### config.mk
export PLATFORM = asap7
export DESIGN_NAME = shapool_result_fifo
export DESIGN_NICKNAME = d
export VERILOG_FILES = /design/src/rtl/shapool_result_fifo.sv
export SDC_FILE = /design/constraint.sdc
export NUM_CORES = 1
export LEC_CHECK = 0
export CORE_UTILIZATION = 50
export CORNER = WC
export DETAILED_ROUTE_END_ITERATION = 10
export DONT_BUFFER_PORTS = 1
export PLACE_DENSITY_LB_ADDON = 0.2
export RECOVER_POWER = 50
export SLEW_MARGIN = 15
export SYNTH_ARGS = -nofsm -noshare
export SYNTH_HDL_FRONTEND = slang
export SYNTH_SLANG_ARGS = --single-unit
### constraint.sdc
# times in ps, capacitances in fF
create_clock -name clk -period 670 [get_ports clk]
set_clock_uncertainty 15 [all_clocks]
set_input_delay 100.5 -clock clk [delete_from_list [all_inputs] [get_ports clk]]
set_output_delay 100.5 -clock clk [all_outputs]
set_load 10 [all_outputs]
### src/rtl/shapool_result_fifo.sv
// Result FIFO behind the hashing pool: captures nonces on success pulses, pops via valid/ready.
// Optional macro SHAPOOL_RESULT_STAMP_EN adds a 16-bit free-running timestamp per entry.
module shapool_result_fifo #(
  parameter int unsigned NONCE_WIDTH    = 32,
  parameter int unsigned DEPTH_LOG2     = 2,
  parameter int unsigned DROP_CNT_WIDTH = 8
) (
  input  logic                      clk,
  input  logic                      reset_n,
  input  logic                      flush,
  input  logic                      success,
  input  logic [NONCE_WIDTH-1:0]    nonce,
  output logic                      out_valid,
  input  logic                      out_ready,
  output logic [NONCE_WIDTH-1:0]    out_nonce,
  output logic [15:0]               out_stamp,
  output logic [DEPTH_LOG2:0]       count,
  output logic                      halt,
  output logic                      overflow,
  output logic [DROP_CNT_WIDTH-1:0] drop_count
);

  localparam int unsigned PTR_W   = DEPTH_LOG2 + 1;
  localparam int unsigned DEPTH   = 1 << DEPTH_LOG2;
  localparam int unsigned STAMP_W = 16;

  logic [PTR_W-1:0]          wr_ptr_q, wr_ptr_d;
  logic [PTR_W-1:0]          rd_ptr_q, rd_ptr_d;
  logic [PTR_W-1:0]          count_c, count_d;
  logic                      halt_q, halt_d;
  logic                      overflow_q, overflow_d;
  logic [DROP_CNT_WIDTH-1:0] drop_q, drop_d;
  logic [NONCE_WIDTH-1:0]    nonce_mem_q [DEPTH];

  logic clear_c, full_c, empty_c, pop_c, push_c, drop_c;

  assign clear_c = !reset_n || flush;
  assign count_c = wr_ptr_q - rd_ptr_q;
  assign full_c  = (count_c == PTR_W'(DEPTH));
  assign empty_c = (count_c == '0);
  assign pop_c   = !empty_c && out_ready;
  // A full FIFO still accepts a push when the head leaves in the same cycle.
  assign push_c  = success && (!full_c || pop_c);
  assign drop_c  = success && full_c && !pop_c;

  always_comb begin
    wr_ptr_d   = wr_ptr_q + PTR_W'(push_c);
    rd_ptr_d   = rd_ptr_q + PTR_W'(pop_c);
    count_d    = wr_ptr_d - rd_ptr_d;
    halt_d     = (count_d == PTR_W'(DEPTH));
    overflow_d = overflow_q || drop_c;
    drop_d     = drop_q;
    if (drop_c && (drop_q != '1)) begin
      drop_d = drop_q + DROP_CNT_WIDTH'(1);
    end
  end

  // Control state; reset and flush share one synchronous clear.
  always_ff @(posedge clk) begin
    if (clear_c) begin
      wr_ptr_q   <= '0;
      rd_ptr_q   <= '0;
      halt_q     <= 1'b0;
      overflow_q <= 1'b0;
      drop_q     <= '0;
    end else begin
      wr_ptr_q   <= wr_ptr_d;
      rd_ptr_q   <= rd_ptr_d;
      halt_q     <= halt_d;
      overflow_q <= overflow_d;
      drop_q     <= drop_d;
    end
  end

  // Storage is not reset; outputs are masked while empty.
  always_ff @(posedge clk) begin
    if (!clear_c && push_c) begin
      nonce_mem_q[wr_ptr_q[DEPTH_LOG2-1:0]] <= nonce;
    end
  end

  assign out_valid  = !empty_c;
  assign out_nonce  = empty_c ? '0 : nonce_mem_q[rd_ptr_q[DEPTH_LOG2-1:0]];
  assign count      = count_c;
  assign halt       = halt_q;
  assign overflow   = overflow_q;
  assign drop_count = drop_q;

`ifdef SHAPOOL_RESULT_STAMP_EN
  logic [STAMP_W-1:0] stamp_q;
  logic [STAMP_W-1:0] stamp_mem_q [DEPTH];

  always_ff @(posedge clk) begin
    if (clear_c) begin
      stamp_q <= '0;
    end else begin
      stamp_q <= stamp_q + STAMP_W'(1);
    end
  end

  always_ff @(posedge clk) begin
    if (!clear_c && push_c) begin
      stamp_mem_q[wr_ptr_q[DEPTH_LOG2-1:0]] <= stamp_q;
    end
  end

  assign out_stamp = empty_c ? '0 : stamp_mem_q[rd_ptr_q[DEPTH_LOG2-1:0]];
`else
  assign out_stamp = STAMP_W'(0);
`endif

endmodule

Word-level counts from Yosys, hierarchy flattened

Memory sizes are Yosys's and may differ from the RTL's. A register that Yosys moved wholly into a read port is not among the register bits.
Index checks and enable logic that the tools add are counted.

Add/subtract/negate cells: 5
Eq/ne operators: 3
Multiplexer cells: 4
Reductions and logical operators: 15

Operator list:

| cell                                                          | count |
|---|---|
| 32-bit two-way mux                                            | 1 |
| 8-bit by 1-bit adder with 8-bit output, second input constant | 1 |
| 8-bit != test, second input constant                          | 1 |
| 3-bit by 1-bit adder with 3-bit output                        | 2 |
| 3-bit equality test, second input constant                    | 2 |
| 1-bit logical AND                                             | 6 |
| 3-bit subtractor                                              | 2 |
| 1-bit logical NOT                                             | 5 |
| 3-bit logical NOT                                             | 1 |
| 1-bit logical OR                                              | 3 |
| 1-bit two-way mux                                             | 2 |
| 2-bit two-way mux                                             | 1 |

Register bits after elaboration: 16
Bits in writable memories: 128
Input bits: 37
Memories: 1

Memory list:

| name        | words | bits a word | rd ports | clocked after memory_dff | wr ports | RTL line | RTL |
|---|---|---|---|---|---|---|---|
| nonce_mem_q | 4     | 32          | 1        | 1                        | 1        | 33       | `logic [NONCE_WIDTH-1:0] nonce_mem_q [DEPTH];` |

Logic depth before layout (Yosys ltp)

Gate-level depths: netlist of the first run.

Word-level depth: 9
Mapped depth: 13
Mapped depth without buffers: 10

Worst setup path after synthesis of the first run

No wires, ideal clock.

Path type: flip-flop to output port
Start point: register rd_ptr_q[0]
End point: output port out_nonce[22]
Data arrival time: 665.1 ps
Slack: -110.6 ps
Cell stages (with the launch flop): 13
Path buffers: 4
Path through: DFFHQNx1 BUFx6f INVx1 BUFx2 NAND2x1 FAx1 XNOR2x2 XOR2x2 INVx2 OR2x2 BUFx2 BUFx2 OA21x2

Longest elaborated chain between the ends: 3

Ends and longest elaborated chain:

| element                | RTL line | RTL |
|---|---|---|
| start, declared        | 28       | `logic [PTR_W-1:0] rd_ptr_q, rd_ptr_d;` |
| start signal, assigned | 68       | `rd_ptr_q <= rd_ptr_d;` |
| 3-bit subtractor       | 38       | `assign count_c = wr_ptr_q - rd_ptr_q;` |
| named net count[2]     | 17       | `output logic [DEPTH_LOG2:0] count,` |
| 3-bit logical NOT      | 40       | `assign empty_c = (count_c == '0);` |
| 32-bit two-way mux     | 83       | `assign out_nonce = empty_c ? '0 : nonce_mem_q[rd_ptr_q[DEPTH_LOG2-1:0]];` |
| end, declared          | 15       | `output logic [NONCE_WIDTH-1:0] out_nonce,` |

The timed path passes the listed nets, and every way through them passes these cells.

Worst setup path in the final report of the first run

Start point: register rd_ptr_q[0]
End point: output port out_nonce[27]

Longest elaborated chain between the ends: 3

Ends and longest elaborated chain:

| element            | RTL line |
|---|---|
| 3-bit subtractor   | 38 |
| 3-bit logical NOT  | 40 |
| 32-bit two-way mux | 83 |

Every way passes these cells.

==> out/metrics.yaml, run 1 <==
fin_setup_tns_ps: -184
min_to: "rd_ptr_q[1]"
post-dp-hpwl_um: 1160
drive_gt1_frac: 0.408
hold_viol: 0
dr.pass1.iters: 3
slowest_delay_ps: 98
seq_area_um2: 42.0
vias: 6634
finalCriticalPeriod_ps: 679
syn_inst: 786
grtUsagem3: 0.175
hp-start: "reset_n"
rsz0062_at_grt: "true"
rr_endpoint: "nonce_mem_q[0][23]"
end_kind: "output pin"
cts_tree: "done"
synth.distinct_cells: 32
crit-reg2reg-launch: "rd_ptr_q[0]"
htree_levels: 4
io_buffer_count: 0
clock_sinks: 144
grt_usage: 0.0900
max_freq_mhz: 1470
tightest_slew_ps: 256
start_util: 0.504
diodes: 0
synth_ff_type: "DFFHQNx1"
dieArea_um2: 260
status: "complete, but fails checks"
place_area_um2: 99.0
required_ps: 555
finalPower_uw: 597
yosysTopAreaCell: "DFFHQNx1"
clk_path_buf_depth: 2
die_w_um: 16.1
yosys-top-cells-area: "DFFHQNx1, NAND2x1, OA21x2"
wl_per_cell_um: 1.91
cts_root_buf: "BUFx4"
grt_pass1_vias: 6234
clk_latency_ps: 125
cellPowerDensity_nw_per_um2: 5280
max_cap_viol_count: 0
ir_worst_vdd_uv: 2260
drt_wl_total_um: 1890
violations: "setup timing"
setup_viol: 32
path_delay_family: "XOR/XNOR gates"
die_h_um: 16.1
coreArea_um2: 198
hold_class: "input pin to flip-flop"
grt_remaining_overflow: 0
hold_depth: 3
rrSetupSlack_ps: 15
multiInputGateArea_um2: 48.7
clk_pin_slew_ps: 25
cp_num_buf_inv: 2
r2r_cells: 12
synth_most_common_cell: "DFFHQNx1"
grt_pass1_wl_um: 3030
top_level_ports: 99
whs_ps: 13.4
yosys_warnings: 1
slew-limit-headroom: 0.201
cp_cell_sequence: "INVx2, NAND2x1, FAx1, XNOR2x2, XOR2x2, INVx4, OR2x6, OA21x2"
fin_crit_sh: 1.01
grt_max_degree: 71
drcViolationCount: 0
top_usage_layer: "M2"
avgSynthCellArea_um2: 0.127
critPathLaunchType: "flip-flop"
cts_inserted_buffers: 17
rows: 52
crit_fanout: 8
postRouteAntennaNets: 0
placed_cells: 853
leakage_nw: 1440
layout_setup_ws_ps: -8.89
syn_to_final_growth_pct: 13.4
grt_use_m4: 0.0330
final_cell_area_um2: 113
via_per_inst: 6.69
final_cells: 992
fillers: 1024
cp.arrival_ps: 563
cp_slowest_cell: "DFFHQNx2"
ys_seq_elements: 144
yosys.area.top_type_share: 0.421
synth_common_cells: "DFFHQNx1, NAND2x1, OA21x2"
fin_nets: 913
grt_util_m2: 0.206
syn_area_um2: 99.7
drv_slew: 0
finalWeightedCongestion: 0.530
critical_path_class: "flip-flop to output pin"
drt-initial-drc-count: 118
synth-seq-area-share: 0.421
async_reset_ff_frac: 0
[worst max-delay path by stage]
stage,start,endpoint,slack (ps),cells after the start
final,rd_ptr_q[0],out_nonce[27],-9,8
after global routing,rd_ptr_q[0],out_nonce[18],-31,8
after CTS,rd_ptr_q[0],out_nonce[18],-12,8
after detailed placement,rd_ptr_q[0],out_nonce[18],26,8
after global placement,rd_ptr_q[0],out_nonce[18],39,8
after floorplan,rd_ptr_q[0],out_nonce[22],5,12
[area by class of cell]
class / instances / area share
multi-input combinational: 493 / 0.431
sequential: 144 / 0.372
tap: 104 / 0.0268
clock buffer: 18 / 0.0316
tie: 16 / 0.00619
clock inverter: 14 / 0.0169
inverter: 82 / 0.0322
timing repair buffer: 121 / 0.0838
[registers in the layout (all words and copies together), names as in the netlist]
name         count
rd_ptr_q         3
halt             1
drop_count       8
overflow         1
wr_ptr_q         3
nonce_mem_q    128
[cell usage in the layout, fill, tap and decap left out, types with 4 or more instances in the layout]
cell,instances
AND2x2,11
AND3x1,4
AO21x1,67
BUFx10,18
BUFx2,108
BUFx5,5
DFFHQNx1,142
INVx1,80
INVx6,7
NAND2x1,132
NOR2x1,68
OA211x2,66
OA21x2,101
OR2x6,5
TIELOx1,16
XNOR2x2,9
XOR2x2,5
[logic make-up (layout without fill, tap and decap cells)]
logic type | Yosys count | count (layout) | synth area share
compound gates | 240 | 240 | 0.247
simple gates | 233 | 238 | 0.208
buf+inv | 153 | 235 | 0.0989
flops | 144 | 144 | 0.421
xor+xnor | 14 | 14 | 0.0225
fa+ha+maj | 1 | 1 | 0.00205
other cells | 1 | 16 | 0.000439
[per-stage QoR]
stage / utilization / setup slack, ps
2_1_floorplan: - / 5.23
3_3_place_gp: 0.500 / 39.2
3_5_place_dp: 0.500 / 25.8
4_1_cts: 0.567 / -11.7
5_1_grt: 0.571 / -30.6
6_report: 0.571 / -8.89
[power by group]
group | internal, mW | switching (mW)
logic | 0.0728 | 0.0630
registers | 0.249 | 0.0227
clock network | 0.0986 | 0.0898
[timing repair]
item	4_1_cts	5_1_grt
setup endpoints to repair	33	55
cloned	3	2
hold buffers	94	4
pin swaps	2	2
setup buffers	4	0
resized for setup	7	12
hold endpoints to repair	130	11
[metal layers]
metal / up-vias / wire length, um
M1: 2718 / -
M2: 3533 / 764
M3: 319 / 905
M4: 64 / 167
M5: 0 / 57
M6: 0 / 0
M7: - / 0
[worst min-delay path, stage by stage]
cell	delay (ps)
BUFx2	23
NAND2x1	25
NOR3x1	23
(Power assumes the default switching activity.)
==> run 2: changes to the inputs <==
--- a/config.mk
+++ b/config.mk
@@ -11,6 +11,7 @@
 export DONT_BUFFER_PORTS = 1
 export PLACE_DENSITY_LB_ADDON = 0.2
 export RECOVER_POWER = 50
+export SETUP_SLACK_MARGIN = 15.0
 export SLEW_MARGIN = 15
 export SYNTH_ARGS = -nofsm -noshare
 export SYNTH_HDL_FRONTEND = slang
==> run 2 against run 1 <==
The run still ends with setup timing unresolved. Combinational power fell by 4%. Core utilization rose by 0.21 points. Routed wire length fell by 3.9%. Setup slack got worse by 15 ps. Critical path depth rose by 1. Clock-buffer cell count rose by 4. Clock power rose by 11%.
==> out/metrics.yaml, run 2 (synthesis gave the netlist of run 1 again) <==
multiInputGateArea_um2: 48.0
fin_util: 0.573
die_h_um: 16.1
rsz0062_at_grt: "true"
syn_to_final_growth_pct: 13.8
rrSetupSlack_ps: 33
post-dp-hpwl_um: 1130
dr.pass1.iters: 4
clk_pin_slew_ps: 24
critPathLaunchType: "flip-flop"
route.layer.m2.wl_um: 741
cts_root_buf: "BUFx4"
leakage_nw: 1480
fin_nets: 889
wl_per_cell_um: 1.88
fin_crit_sh: 1.04
cts_tree: "done"
slew-limit-headroom: 0.369
drv_slew: 0
max_cap_viol_count: 0
drcViolationCount: 0
hold_viol: 0
coreArea_um2: 198
violations: "setup timing"
crit_start: "rd_ptr_q[0]"
start_util: 0.504
crit-reg2reg-launch: "rd_ptr_q[0]"
seq_area_um2: 42.0
hold_class: "input pin to flip-flop"
postRouteAntennaNets: 0
vias: 6487
diodes: 0
fillers: 1001
grt_max_degree: 84
final_common_cell: "DFFHQNx1"
cts_inserted_buffers: 17
max_freq_mhz: 1440
io_buffer_count: 0
finalCriticalPeriod_ps: 694
largest_register_ffs: 128
hp-start: "flush"
via_per_inst: 6.70
dr_wl_m3_um: 860
crit_fanout: 7
clk_path_buf_depth: 2
setup_viol: 33
mostFrequentLayoutCells: "DFFHQNx1, NAND2x1, OA21x2"
drive_gt1_frac: 0.392
grt_usage: 0.0871
grt_pass1_wl_um: 2940
cp.arrival_ps: 579
m4_length_um: 158
top_level_ports: 99
cellPowerDensity_nw_per_um2: 5400
finalWeightedCongestion: 0.528
dieArea_um2: 260
drt_wl_total_um: 1820
finalPower_uw: 612
critical_path_class: "flip-flop to output pin"
htree_levels: 4
rows: 52
grt_pass1_vias: 6163
clock_sinks: 144
status: "complete, but fails checks"
tightest_slew_ps: 202
drt-initial-drc-count: 117
grt_remaining_overflow: 0
fin_setup_tns_ps: -710
die_w_um: 16.1
clk_latency_ps: 123
layout_setup_ws_ps: -24.3
ir_worst_vdd_uv: 1820
required_ps: 555
end_kind: "output pin"
==> run 2: cell count changes in the layout (fill, tap and decap cells not counted), sizes merged <==
cell / delta
CKINVDC: +1
OR2: -5
BUF: -15
INV: -5
==> run 2: timing repair <==
item / 4_1_cts / 5_1_grt
hold buffers: 67 / 8
setup buffers: 3 / 1
cloned: 3 / 0
pin swaps: 4 / 1
gates resized for setup: 23 / 10
endpoints found under the hold margin: 130 / 23
setup endpoints to repair: 33 / 51
==> run 2: path summary, 6_finish.rpt <==
| kind | endpoint | depth (start not counted) |
|---|---|---|
| setup / recovery | out_nonce[26] | 9 |
| hold / removal | drop_count[7] | 3 |
| setup reg to reg | nonce_mem_q[0][23] | 11 |
| hold reg to reg | overflow | 1 |
==> run 2: stage by stage <==
stage	cell area [um2]	instances	setup WS, ps	hold slack (ps)
finish	113	968	-24.3	7.15
global route	113	968	-47.1	3.16
CTS	112	958	-32.1	0.0667
detailed placement	99.0	853	55.8	66.3
global placement	99.0	853	58.1	65.4
floorplan	101	801	16.7	61.5
==> run 2: critical path, cell delays in order (launching register included) <==
cell	delay [ps]
DFFHQNx2	104
INVx4	19
NAND2x2	15
FAx1	35
XNOR2x2	64
XOR2x2	58
INVx4	13
OR2x6	53
BUFx12f	35
OA21x2	52
==> run 2: area by class of cell <==
cell class                 count  area share
multi-input combinational    488       0.423
sequential                   144       0.370
timing repair buffer         102      0.0853
clock buffer                  22      0.0420
inverter                      82      0.0324
tap                          104      0.0267
clock inverter                10      0.0144
tie                           16     0.00617
==> run 2: layer usage <==
layer / share of wire / global-route usage / vias up
M2: 0.41 / 0.200 / 3434
M6: 0 / 0 / 0
M3: 0.47 / 0.167 / 317
M5: 0.033 / 0.0280 / 0
M7: 0 / 0 / -
M4: 0.087 / 0.0317 / 71
M1: - / - / 2665
==> run 2: power by group <==
group          total, mW  internal [mW]  switching (mW)
clock              0.209          0.125          0.0843
sequential         0.272          0.249          0.0226
combinational      0.131         0.0696          0.0608
==> run 3: changes to the inputs <==
--- a/config.mk
+++ b/config.mk
@@ -5,7 +5,7 @@
 export SDC_FILE = /design/constraint.sdc
 export NUM_CORES = 1
 export LEC_CHECK = 0
-export CORE_UTILIZATION = 50
+export CORE_UTILIZATION = 45
 export CORNER = WC
 export DETAILED_ROUTE_END_ITERATION = 10
 export DONT_BUFFER_PORTS = 1
==> run 3 against run 2 <==
Critical endpoint is now out_nonce[18]. The run still ends with setup timing unresolved. Clock power is 13% higher. Final cell count grew 0.62%. Combinational power about the same. Setup slack worse by 55 ps. Routed wire length rose by 8.5%. First-iteration DRC count grew 12%. Die area is 9.7% higher. Sequential cell count unchanged.
==> out/metrics.yaml, run 3 (synthesis gave the netlist of run 1 again) <==
post-dp-hpwl_um: 1150
io_buffer_count: 0
clk_pin_slew_ps: 24
postRouteAntennaNets: 0
critical_path_class: "flip-flop to output pin"
die_h_um: 16.9
setup_viol: 33
grt_use_m4: 0.0322
fin_setup_tns_ps: -1393
syn_to_final_growth_pct: 15.0
wl_per_cell_um: 2.03
tightest_slew_ps: 197
drcViolationCount: 0
grt_remaining_overflow: 0
multiInputGateArea_um2: 48.0
seq_area_um2: 42.0
fin_crit_sh: 1.12
cellPowerDensity_nw_per_um2: 5570
leakage_nw: 1550
hold_viol: 0
crit_end: "out_nonce[18]"
hold_class: "input pin to flip-flop"
grtUsagem3: 0.162
route.layer.m2.wl_um: 817
final_common_cell: "DFFHQNx1"
layout_setup_ws_ps: -79.5
drt-initial-drc-count: 131
critPathLaunchType: "flip-flop"
rrSetupSlack_ps: 44
fillers: 1094
mostFrequentLayoutCells: "DFFHQNx1, NAND2x1, OA21x2"
dieArea_um2: 285
rows: 54
required_ps: 555
cp.arrival_ps: 634
violations: "setup timing"
drive_gt1_frac: 0.396
whs_ps: 15.0
dr_wl_m3_um: 940
status: "complete, but fails checks"
largest_register_ffs: 128
vias: 6656
m4_length_um: 161
dr.pass1.iters: 4
max_cap_viol_count: 0
grt_pass1_vias: 6387
cts_tree: "done"
cts_root_buf: "BUFx4"
r2r_cells: 11
drt_wl_total_um: 1980
finalWeightedCongestion: 0.525
cts_inserted_buffers: 17
crit_fanout: 68
rr_endpoint: "nonce_mem_q[1][7]"
grt_max_degree: 69
grt_util_m2: 0.185
fin_nets: 891
slew-limit-headroom: 0.385
top_level_ports: 99
start_util: 0.460
slowest_delay_ps: 121
finalCriticalPeriod_ps: 749
top_usage_layer: "M2"
diodes: 0
grt_pass1_wl_um: 3050
cp_slowest_cell: "DFFHQNx3"
coreArea_um2: 217
clk_latency_ps: 124
rsz0062_at_grt: "true"
end_kind: "output pin"
via_per_inst: 6.83
htree_levels: 4
drv_slew: 0
cp_cell_sequence: "BUFx6f, BUFx10, NAND2x1, OA211x2, OA21x2"
clock_sinks: 144
clk_path_buf_depth: 2
max_freq_mhz: 1330
ir_worst_vdd_uv: 2260
die_w_um: 16.9
grt_usage: 0.0820
fin_util: 0.530
crit_start: "rd_ptr_q[1]"
crit-reg2reg-launch: "rd_ptr_q[0]"
## run 3: cell count changes in the layout (fill, tap and decap cells not counted), moves of 3 or more
cell	previous run	this run
BUFx2	82	77
BUFx6f	3	8
BUFx10	18	22
BUFx4f	1	5
BUFx3	6	3
INVx3	3	0
## run 3: per-layer routing
| metal | share of wire | up-vias |
|---|---|---|
| M7 | 0 | - |
| M3 | 0.48 | 332 |
| M4 | 0.081 | 70 |
| M5 | 0.029 | 0 |
| M6 | 0 | 0 |
| M2 | 0.41 | 3585 |
| M1 | - | 2669 |
## run 3: cell type report
type | count | share of cell area
multi-input cells | 488 | 0.418
flip-flops and latches | 144 | 0.367
well taps | 108 | 0.0275
repair buffers | 104 | 0.0899
clock buffers | 28 | 0.0540
inverters | 82 | 0.0320
clock inverters | 4 | 0.00559
tie cells | 16 | 0.00610
## run 3: worst min-delay path by stage
| stage | from | endpoint | slack [ps] | cells after the start |
|---|---|---|---|---|
| 3_3_place_gp | overflow | overflow | 66 | 1 |
| 3_5_place_dp | overflow | overflow | 67 | 1 |
| 6_report | reset_n | drop_count[7] | 15 | 3 |
| 5_1_grt | nonce[3] | nonce_mem_q[0][3] | 11 | 2 |
| 2_1_floorplan | overflow | overflow | 62 | 1 |
| 4_1_cts | flush | drop_count[7] | 0.03 | 3 |
## run 3: stage by stage
| stage | area (um2) | cells | worst slack (ps) | power, mW |
|---|---|---|---|---|
| final | 115 | 974 | -79.5 | 0.638 |
| after floorplan | 101 | 801 | 16.7 | 0.388 |
| after detailed placement | 99.2 | 857 | 16.1 | 0.393 |
| after global placement | 99.2 | 857 | 25.4 | 0.391 |
| after CTS | 112 | 953 | -34.8 | 0.638 |
| after global routing | 115 | 974 | -82.5 | 0.655 |
## run 3: power by group
group	total, mW	switching (mW)	internal (mW)
clock	0.237	0.0819	0.155
sequential	0.272	0.0229	0.249
combinational	0.129	0.0603	0.0675
total	0.638	0.165	0.472
## run 3: repair_timing
item | CTS | global route
endpoints found under the setup margin | 33 | 161
gates cloned | 2 | 6
gates resized for setup | 27 | 32
hold buffers | 55 | 11
setup buffers | 7 | 6
hold endpoints to repair | 130 | 25
pin swaps | 4 | 3
## run 3: worst max-delay path: cells and delay by family (launching register included)
kind	cells	cell delay, ps
flip-flops	1	121
AO/OA/AOI/OAI	2	111
AND/OR/NAND/NOR	1	44
buffers and inverters	2	154
